$ cat src/rtl/uart_rx_frontend.sv
// uart_rx_frontend: UART receive front-end.
// Synchronises rx, recovers frames with an N-times oversampled bit clock and a
// 3-sample majority vote, and hands bytes out over a valid/ready handshake.
// Optional feature macro: UART_RX_PARITY_EN (adds a parity bit after the data bits).
module uart_rx_frontend #(
  parameter int CLOCK_FREQ_OVER_BAUD_RATE = 16,
  parameter int UART_FRAME_BITS           = 8,
  parameter int PARITY_ODD                = 0
) (
  input  logic                       clk,
  input  logic                       rst,
  input  logic                       rx,
  output logic [UART_FRAME_BITS-1:0] data_out,
  output logic                       data_valid,
  input  logic                       data_ready,
  output logic                       frame_error,
  output logic                       parity_error,
  output logic                       overrun,
  output logic                       busy
);
  localparam int N   = CLOCK_FREQ_OVER_BAUD_RATE;
  localparam int CW  = $clog2(N);
  localparam int BCW = $clog2(UART_FRAME_BITS + 1);
  localparam logic [CW-1:0]  C_V0  = CW'(N/2 - 1);
  localparam logic [CW-1:0]  C_V1  = CW'(N/2);
  localparam logic [CW-1:0]  C_RES = CW'(N/2 + 1);
  localparam logic [CW-1:0]  C_END = CW'(N - 1);
  localparam logic [BCW-1:0] B_ALL = BCW'(UART_FRAME_BITS);

  typedef enum logic [2:0] {S_IDLE, S_START, S_DATA, S_PARITY, S_STOP, S_BREAK} state_t;

  state_t                     state, state_d;
  logic                       rx_m, rx_s;
  logic [CW-1:0]              cnt;
  logic [BCW-1:0]             bit_cnt;
  logic [UART_FRAME_BITS-1:0] shreg;
  logic                       v0, v1, maj;
  logic                       at_res, at_end;
  logic                       shift_en, stop_ok, stop_bad;
  logic                       par_bad;

  // two-flop synchroniser, idles high so reset never looks like a start bit
  always_ff @(posedge clk) begin
    if (rst) {rx_s, rx_m} <= 2'b11;
    else     {rx_s, rx_m} <= {rx_m, rx};
  end

  assign at_res = (cnt == C_RES);
  assign at_end = (cnt == C_END);
  // third vote is the live sample, so the majority resolves at N/2+1
  assign maj    = (v0 & v1) | (v0 & rx_s) | (v1 & rx_s);
  assign busy   = (state != S_IDLE);

  // state register
  always_ff @(posedge clk) begin
    if (rst) state <= S_IDLE;
    else     state <= state_d;
  end

  // next-state and per-cycle control strobes
  always_comb begin
    state_d  = state;
    shift_en = 1'b0;
    stop_ok  = 1'b0;
    stop_bad = 1'b0;
    case (state)
      S_IDLE:  if (!rx_s) state_d = S_START;
      S_START: begin
        if (at_res && maj) state_d = S_IDLE;   // false start, silently dropped
        else if (at_end)   state_d = S_DATA;
      end
      S_DATA: begin
        shift_en = at_res;
        if (at_end && bit_cnt == B_ALL)
`ifdef UART_RX_PARITY_EN
          state_d = S_PARITY;
`else
          state_d = S_STOP;
`endif
      end
`ifdef UART_RX_PARITY_EN
      S_PARITY: if (at_end) state_d = S_STOP;
`endif
      S_STOP: begin
        // act half a bit early so a back-to-back start edge is not missed
        if (at_res) begin
          if (maj) begin stop_ok  = 1'b1; state_d = S_IDLE;  end
          else     begin stop_bad = 1'b1; state_d = S_BREAK; end
        end
      end
      S_BREAK: if (rx_s) state_d = S_IDLE;
      default: state_d = S_IDLE;
    endcase
  end

  // bit timing, vote capture, shifting, delivery and error pulses
  always_ff @(posedge clk) begin
    if (rst) begin
      cnt         <= '0;
      bit_cnt     <= '0;
      shreg       <= '0;
      v0          <= 1'b1;
      v1          <= 1'b1;
      data_out    <= '0;
      data_valid  <= 1'b0;
      frame_error <= 1'b0;
      overrun     <= 1'b0;
    end else begin
      frame_error <= 1'b0;
      overrun     <= 1'b0;
      if (state == S_IDLE || state_d != state || at_end) cnt <= '0;
      else                                               cnt <= cnt + CW'(1);
      if (cnt == C_V0) v0 <= rx_s;
      if (cnt == C_V1) v1 <= rx_s;
      if (state == S_START) bit_cnt <= '0;
      if (shift_en) begin
        shreg   <= {maj, shreg[UART_FRAME_BITS-1:1]};
        bit_cnt <= bit_cnt + BCW'(1);
      end
      if (data_valid && data_ready) data_valid <= 1'b0;
      if (stop_ok && !par_bad) begin
        if (!data_valid || data_ready) begin
          data_out   <= shreg;
          data_valid <= 1'b1;
        end else begin
          overrun <= 1'b1;                      // holding reg full: drop new byte
        end
      end
      if (stop_bad) frame_error <= 1'b1;
    end
  end

`ifdef UART_RX_PARITY_EN
  // parity check; a bad frame is only reported once its stop bit is good
  always_ff @(posedge clk) begin
    if (rst) begin
      par_bad      <= 1'b0;
      parity_error <= 1'b0;
    end else begin
      parity_error <= 1'b0;
      if (state == S_START) par_bad <= 1'b0;
      if (state == S_PARITY && at_res)
        par_bad <= maj ^ (^shreg) ^ (PARITY_ODD != 0);
      if (stop_ok && par_bad) parity_error <= 1'b1;
    end
  end
`else
  assign par_bad      = 1'b0;
  assign parity_error = 1'b0;
`endif

endmodule
$ cat config.mk
export PLATFORM = asap7
export DESIGN_NAME = uart_rx_frontend
export DESIGN_NICKNAME = d
export VERILOG_FILES = /design/src/rtl/uart_rx_frontend.sv
export SDC_FILE = /design/constraint.sdc
export NUM_CORES = 1
export LEC_CHECK = 0
export ABC_AREA = 1
export BUFFER_PORTS_ARGS = -buffer_cell BUFx2_ASAP7_75t_R
export CORE_MARGIN = 1
export CORE_UTILIZATION = 40
export CORNER = BC
export CTS_BUF_LIST = BUFx8_ASAP7_75t_R
export DETAILED_ROUTE_END_ITERATION = 8
export PLACE_DENSITY = 0.68
export SLEW_MARGIN = 5
export SYNTH_ARGS = -nofsm -noshare
export SYNTH_HDL_FRONTEND = slang
export SYNTH_SLANG_ARGS = --single-unit
$ cat constraint.sdc
# times in ps, capacitances in fF
create_clock -name clk -period 274 [get_ports clk]
set_input_delay 13.7 -clock clk [delete_from_list [all_inputs] [get_ports clk]]
set_output_delay 13.7 -clock clk [all_outputs]
set_load 5 [all_outputs]
# Word level (Yosys, flattened, before mapping)
# Index checks and enable logic that the tools add are counted.
[op_classes] n_addsub=2 n_eq_ne=10 muxes=22 bitwise=6 reduce_logical=13
[op_table] cell="$mux 3" count=7
[op_table] cell="$eq 4x4->1 const B" count=4
[op_table] cell="$pmux 3 s5" count=1
[op_table] cell="$mux 1" count=12
[op_table] cell="$add 4x1->4 const B" count=2
[op_table] cell="$mux 4" count=2
[op_table] cell="$eq 3x3->1 const B" count=2
[op_table] cell="$eq 4x3->1 const B" count=1
[op_table] cell="$reduce_or 2->1" count=2
[op_table] cell="$and 1x1->1" count=3
[op_table] cell="$eq 3x1->1 const B" count=1
[op_table] cell="$eq 3x2->1 const B" count=1
[op_table] cell="$logic_and 1x1->1" count=3
[op_table] cell="$logic_not 3->1" count=1
[op_table] cell="$logic_or 1x1->1" count=3
[op_table] cell="$ne 3x3->1" count=1
[op_table] cell="$reduce_bool 3->1" count=1
[op_table] cell="$or 1x1->1" count=2
[op_table] cell="$reduce_and 2->1" count=1
[op_table] cell="$reduce_bool 2->1" count=1
[op_table] cell="$logic_not 1->1" count=1
[op_table] cell="$not 1->1" count=1
[word_totals] ff_bits=34 inputBits=4 out_inout_bits=13 wordCells=65

# Depth between registers and ports, before layout
# Gate-level depths: netlist of the first run.
[depth] word_depth=10 mapped_depth=10 mapped_depth_nobuf=9

# Least setup slack after synthesis of the first run
# OpenSTA, ideal clock, no wires.
[synth_timing] path_kind="register to register" from="register cnt[0]" to="register data_out[1]" setup_time_ps=15.0 arrival_time_ps=173.5 required_time_ps=259.0 slack_ps=85.5 path_stages_with_launch=10 n_path_buf=2 period_less_slack_ps=188.5 cell_sequence="DFFHQNx1 > INVx2 > NAND2x2 > NOR2x2 > NAND2x2 > OR3x1 > BUFx6f > BUFx12f > AOI21x1 > OA21x2"
[synth_via] elab_chain_cells=4
[synth_lines] item="start: declaration" line_no="34" source="logic [CW-1:0] cnt;"
[synth_lines] item="start signal: assignment" line_no="112" source="else cnt <= cnt + CW'(1);"
[synth_lines] item="$eq 4x4->1" line_no="48" source="assign at_res = (cnt == C_RES);"
[synth_lines] item="$mux 1" line_no="86" source="if (at_res) begin"
[synth_lines] item="$mux 1" line_no="66" source="case (state)"
[synth_lines] item="$reduce_and 2->1 (no source line)"
[synth_lines] item="end signal: assignment" line_no="123" source="data_out <= shreg;"
[synth_lines] item="end: declaration" line_no="13" source="output logic [UART_FRAME_BITS-1:0] data_out,"
# Every way passes these cells.
# A chain may end at the register's enable or synchronous reset.

# Final worst setup path of the first run
[layout_timing] from="register state[2]" to="register bit_cnt[2]"
[layout_via] elab_chain_cells=3 word_cells_on_any_way=5 cone_classes="2 x eq/ne; 2 x mux; 1 x reduce/logical"
[layout_lines] item="start: declaration" line_no="32" source="state_t state, state_d;"
[layout_lines] item="start signal: assignment" line_no="57" source="else state <= state_d;"
[layout_lines] item="$eq 3x2->1" line_no="66"
[layout_lines] item="$mux 1" line_no="66"
[layout_lines] item="$mux 4 or $reduce_bool 2->1 (tied branches)"
[layout_lines] item="end signal: assignment" line_no="118" source="bit_cnt <= bit_cnt + BCW'(1);"
[layout_lines] item="end: declaration" line_no="35" source="logic [BCW-1:0] bit_cnt;"
# Several ways; a longest one is shown, not always the timed one.

==> results of run 1 <==
[worst min path at each step]
stage | from | slack [ps] | endpoint
after floorplan | rx | 18 | rx_m
after global routing | rx | 3 | rx_m
after detailed placement | rx | 30 | rx_m
after global placement | rx | 30 | rx_m
after CTS | rx | 3 | rx_m
final | rx | 3 | rx_m
[area by class of cell]
| cell class | instances | share of cell area, % |
|---|---|---|
| Clock buffer | 5 | 2.96 |
| Clock inverter | 3 | 0.838 |
| Inverter | 39 | 6.31 |
| Multi-Input combinational cell | 125 | 45.8 |
| Sequential cell | 34 | 33.5 |
| Tap cell | 60 | 5.92 |
| Tie cell | 1 | 0.148 |
| Timing Repair Buffer | 18 | 4.49 |
[per-layer routing]
metal	share of wire, %	GRT usage (%)
M2	47	10.9
M3	45	8.92
M4	6.2	2.34
M5	2.4	1.72
M6	0	0
M7	0	0
[state kept, by name, indices dropped and copies added (netlist names), 3 cells and up]
signal,count
cnt,4
bit_cnt,4
shreg,8
data_out,8
state,3
[kinds of logic after synthesis]
| family | count (synthesis) | share of synthesized area, % |
|---|---|---|
| xor+xnor | 2 | 1.19 |
| buf+inv | 52 | 12.6 |
| flops | 34 | 36.9 |
| other cells | 1 | 0.163 |
| compound gates | 58 | 23.6 |
| simple gates | 65 | 25.5 |
[cells in the final DEF, fill, tap and decap left out]
cell,synthesis,routed
NOR2x2,3,3
OR3x1,2,2
TIELOx1,1,1
AO31x2,1,1
OAI21x1,7,7
OR4x1,2,2
INVx6,1,1
OR5x1,1,1
XOR2x2,2,2
AND3x4,1,1
AO21x1,4,4
AND3x1,3,3
AND2x2,6,6
INVx1,33,33
AND4x1,1,1
INVx3,1,3
INVx2,4,4
BUFx3,1,1
NOR2x1,16,16
OA21x2,28,28
BUFx2,6,17
AOI21x1,17,17
OR2x2,1,1
NAND3x1,2,2
DFFHQNx1,34,34
INVx5,0,1
NOR3x1,6,6
OA211x2,1,1
NAND2x1,17,17
NAND2x2,4,4
BUFx8,0,5
[per-stage QoR]
| stage | hold WS, ps | util, % |
|---|---|---|
| finish | 3.27 | 44.8 |
| global route | 2.67 | 44.8 |
| CTS | 2.74 | 44.8 |
| detailed placement | 30.1 | 42.8 |
| global placement | 30.0 | 42.8 |
| floorplan | 18.3 | - |
[critical path: stages (launching register included)]
cell and delay [ps]:
DFFHQNx1 60, NAND2x1 29, NOR2x1 15, NAND2x1 36, INVx1 34, AO21x1 24
AND4x1 13
[power by group]
group          internal [W]  switching (W)  leakage, nW  total [W]
Combinational    0.00000819      0.0000143         12.0  0.0000225
Sequential         0.000188     0.00000192         5.47   0.000190
Clock             0.0000892      0.0000758        0.940   0.000165
Total              0.000286      0.0000921         18.5   0.000378
[what timing repair did]
item | 4_1_cts | 5_1_grt
hold endpoints to repair | 2 | 0
setup buffers | 0 | 0
hold buffers | 2 | 0
resized for setup | 0 | 0
==> flow_summary.yaml, run 1 <==
cts:
  numCtsBuffers: 5
  clk_pin_slew_worst_paths_ps: 11
  cts_tree: "done"
  clock_path_buffers: 2
  clock-sinks: 34
  root_buffer: "BUFx8"
  clk_latency_ps: 36
  h-tree-depth: 2
worst_setup_path:
  crit_start: "state[2]"
  cp-end-kind: "register"
  r2r_slack_ps: 58
  cp_max_fo: 12
  r2r-end: "bit_cnt[2]"
  cp.arrival_ps: 249
  crit_type: "register to register"
  cp.required_ps: 307
  worstRegToRegCells: 6
  cp-endpoint: "bit_cnt[2]"
  cp-start-kind: "register"
  r2r-start: "state[2]"
routing:
  m3_wirelength_um: 166
  drtAntennaViolNets: 0
  drc: 0
  vias: 1562
  wl_per_cell_um: 1.31
  route.m4.wl_um: 23
  first_iter_violations: 30
  via_per_inst: 5.48
  drt-pass1-iter-count: 2
  m2_length_um: 173
  drt-total-wl_um: 372
timing:
  setup_violations: 0
  slew_violations: 0
  finalClockSkew_ps: 1.56
  relSlewSlack_pct: 67.9
  hold_viol_final: 0
  tightestPinTransition_ps: 103
  max_freq_mhz: 4630
  layout_setup_ws_ps: 58.1
  rsz0062_at_grt: "no"
  period_share_pct: 78.8
  fin_setup_tns_ps: 0
  min_period_ps: 216
layout:
  fin_nets: 228
  design_area_um2: 29.6
  area_delta_synth_final_pct: 9.98
  layout.cells.non_filler: 285
  fill_cells: 345
  multi_input_area_um2: 13.5
  final_layout_size_suffix_gt1_share_pct: 35.1
  antenna_cells: 0
  layout.area.seq_um2: 9.91
synth:
  syn-num-nets: 216
  synth_area_um2: 26.9
  async_flop_share_pct: 0
  ys_top_cells_by_area: "DFFHQNx1 (37%), OA21x2 (11%), AOI21x1 (7.4%)"
  synth-seq-cells: 34
  synth_top_area_share_pct: 36.9
  seq_area_frac_synth_pct: 36.9
  synth_common_cells: "DFFHQNx1 (34), INVx1 (33), OA21x2 (28), AOI21x1 (17), NAND2x1 (17)"
  yosysMostFrequentCell: "DFFHQNx1"
  syn_area_per_cell_um2: 0.127
  yosysTopAreaCell: "DFFHQNx1"
  synth_cell_types: 31
  ys_warn_count: 1
  ys.flop_type: "DFFHQNx1"
  syn-instance-count: 212
floorplan:
  core_um2: 66.0
  row_count: 30
  ios: 17
  die_h_um: 10.2
  initial_core_util_pct: 40.7
  die_area_um2: 104
  die_w_um: 10.2
pwr:
  total_leakage_power_nw: 18.5
  power_w: 0.000378
  p_per_area_nw_per_um2: 12800
  vdd_drop_max_uv: 2760
placement:
  pre_cts_ws_ps: 58.6
  placement.cell_area_um2: 28.3
  place_congestion: 0.559
  port_buffers: 15
  dp.cells: 275
  dp_hpwl_um: 289
grt:
  grt_start_max_net_pins: 18
  grt_overflow: 0
  first_global_vias: 1484
  grt_pass1_wl_um: 632
  grt.total_usage_pct: 4.87
hold_path:
  hold_depth: 3
  min_path_type: "input port to register"
run_status:
  status: "complete, no violations"
job:
  max-cap-violations: 0
No activity file was read; power rests on OpenSTA's default activity.
==> run 2: changes to the inputs <==
- ABC_AREA: 1 -> 0
- PLACE_DENSITY: 0.68 -> 0.69
- clock period: 274 -> 203 ps (I/O delays scaled with it)
==> flow_summary.yaml, run 2 <==
floorplan:
  core_um2: 54.3
  die_w_um: 9.49
  initial_core_util_pct: 41.3
  ios: 17
  die_h_um: 9.49
  die_area_um2: 90.0
  row_count: 27
worst_setup_path:
  worstRegToRegCells: 6
  cp.required_ps: 232
  cp-endpoint: "cnt[3]"
  worstPathCellList: "OR3x1, OR2x2, AO22x1, AO32x1, XNOR2x1, AND4x2"
  r2r_slack_ps: 6
  crit_start: "cnt[0]"
  cp-start-kind: "register"
  r2r-end: "cnt[3]"
  crit_slowest_cell: "DFFHQNx1"
  cp_max_fo: 7
  r2r-start: "cnt[0]"
  cp-end-kind: "register"
  cp.arrival_ps: 226
  crit_type: "register to register"
  max_stage_delay_ps: 53
timing:
  max_freq_mhz: 5080
  hold_viol_final: 0
  tightestPinTransition_ps: 54.8
  min_period_ps: 197
  rsz0062_at_grt: "no"
  setup_violations: 0
  fin_setup_tns_ps: 0
  period_share_pct: 96.9
  slew_violations: 0
  relSlewSlack_pct: 82.9
  finalClockSkew_ps: 2.02
grt:
  first_global_vias: 1334
  grt_overflow: 0
  grt.total_usage_pct: 4.94
  grt_pass1_wl_um: 572
  grt_start_max_net_pins: 25
routing:
  drt-pass1-iter-count: 2
  drc: 0
  via_per_inst: 5.60
  first_iter_violations: 39
  drt-total-wl_um: 316
  drtAntennaViolNets: 0
  wl_per_cell_um: 1.24
  vias: 1429
synth:
  async_flop_share_pct: 0
  synth-xor-area-share_pct: 2.93
  synth_compound_area_share_pct: 16.7
  yosysTopAreaCell: "DFFHQNx1"
  yosys.area_share.simple_pct: 24.1
  yosysMostFrequentCell: "DFFHQNx1"
  synth_common_cells: "DFFHQNx1 (34), INVx1 (29), NAND2x1 (22), OA211x2 (17), OR3x1 (9)"
  ys_top_cells_by_area: "DFFHQNx1 (44%), OA211x2 (8.8%), NAND2x1 (8.6%)"
  synth_area_um2: 22.4
  synth-seq-cells: 34
  ys_warn_count: 1
  syn-num-nets: 177
  synth_fa_ha_area_share_pct: 0.585
  seq_area_frac_synth_pct: 44.2
  syn_area_per_cell_um2: 0.130
  ys.flop_type: "DFFHQNx1"
  synth_cell_types: 31
  synth_comb_area_leader: "simple AND/OR/NAND/NOR gates"
  synth_top_area_share_pct: 44.2
  syn-instance-count: 173
cts:
  cts_resized: 0
  h-tree-depth: 2
  clock-sinks: 34
  cts_tree: "done"
  postCtsSetupBuffers: 0
  clk_pin_slew_worst_paths_ps: 11
  root_buffer: "BUFx8"
  numCtsBuffers: 5
  clock_path_buffers: 2
  clk_latency_ps: 36
layout:
  layout.cells.non_filler: 255
  final_cell_mix: "DFFHQNx1 (34), INVx1 (30), NAND2x1 (22), BUFx2 (22), OA211x2 (17)"
  top_regs: "data_out: 8 flops, shreg: 8 flops"
  fin_nets: 204
  area_delta_synth_final_pct: 17.4
  layout_commonest_cell: "DFFHQNx1"
  final_layout_size_suffix_gt1_share_pct: 36.8
  design_area_um2: 26.3
  antenna_cells: 0
hold_path:
  min_from: "data_ready"
  min_path_type: "input port to register"
job:
  max-cap-violations: 0
pwr:
  p_per_area_nw_per_um2: 18700
  total_leakage_power_nw: 17.1
  vdd_drop_max_uv: 4730
run_status:
  status: "complete, no violations"
placement:
  port_buffers: 15
  dp_hpwl_um: 227
  dp.cells: 240
  placement.cell_area_um2: 24.7
  place_congestion: 0.496
run 2: through the flow:
stage                     hold slack [ps]  power, W  utilization (%)  worst slack, ps
after floorplan                      14.7  0.000282                -             1.04
after global placement               26.2  0.000285             45.5             5.19
after detailed placement             26.4  0.000285             45.5             1.72
after CTS                            5.61  0.000496             48.4             7.06
after global routing                 6.29  0.000505             48.4             2.10
final                                5.47  0.000493             48.4             6.28
run 2: how the worst min path moves through the flow:
stage | to | slack (ps) | depth (start not counted)
finish | overrun | 5 | 4
global route | overrun | 6 | 4
CTS | overrun | 6 | 4
detailed placement | rx_m | 26 | 2
global placement | rx_m | 26 | 2
floorplan | rx_m | 15 | 1
run 2: area by class of cell:
cell class / count / area, um2
well taps: 54 / 1.57
flip-flops and latches: 34 / 9.91
tie cells: 1 / 0.0437
repair buffers: 31 / 2.45
inverters: 30 / 1.33
fillers: 285 / 28.0
multi-input cells: 97 / 9.93
clock buffers: 5 / 0.875
clock inverters: 3 / 0.204
run 2: logic make-up (layout without fill, tap and decap cells):
group           after synthesis  after routing
other cells                   1              1
simple gates                 59             59
fa+ha+maj                     1              1
xor+xnor                      4              4
compound gates               33             33
buf+inv                      41             69
flops                        34             34
run 2: timing repair:
item,4_1_cts,5_1_grt
hold buffers,7,0
setup endpoints to repair,0,0
hold endpoints to repair,7,0
run 2: critical path: cells and delay by family (launching register included):
kind                      cells  cell delay, ps
xor gates and xnor gates      1              12
AOI/OAI and AO/OA             2              47
and+or+nand+nor               3              78
DFF                           1              53
run 2: where the power goes:
part	internal, W	switching (W)	total (W)
combinational	0.0000119	0.0000114	0.0000233
sequential	0.000254	0.00000208	0.000256
clock	0.000118	0.0000950	0.000213
total	0.000384	0.000108	0.000493
run 2: routing by layer:
layer  up-vias  wire length, um  GRT usage [%]
M7           -                0              0
M6           0                0              0
M5           0               11           2.11
M4          12               26           2.39
M3          57              133           7.95
M2         742              144           12.0
M1         618                -              -
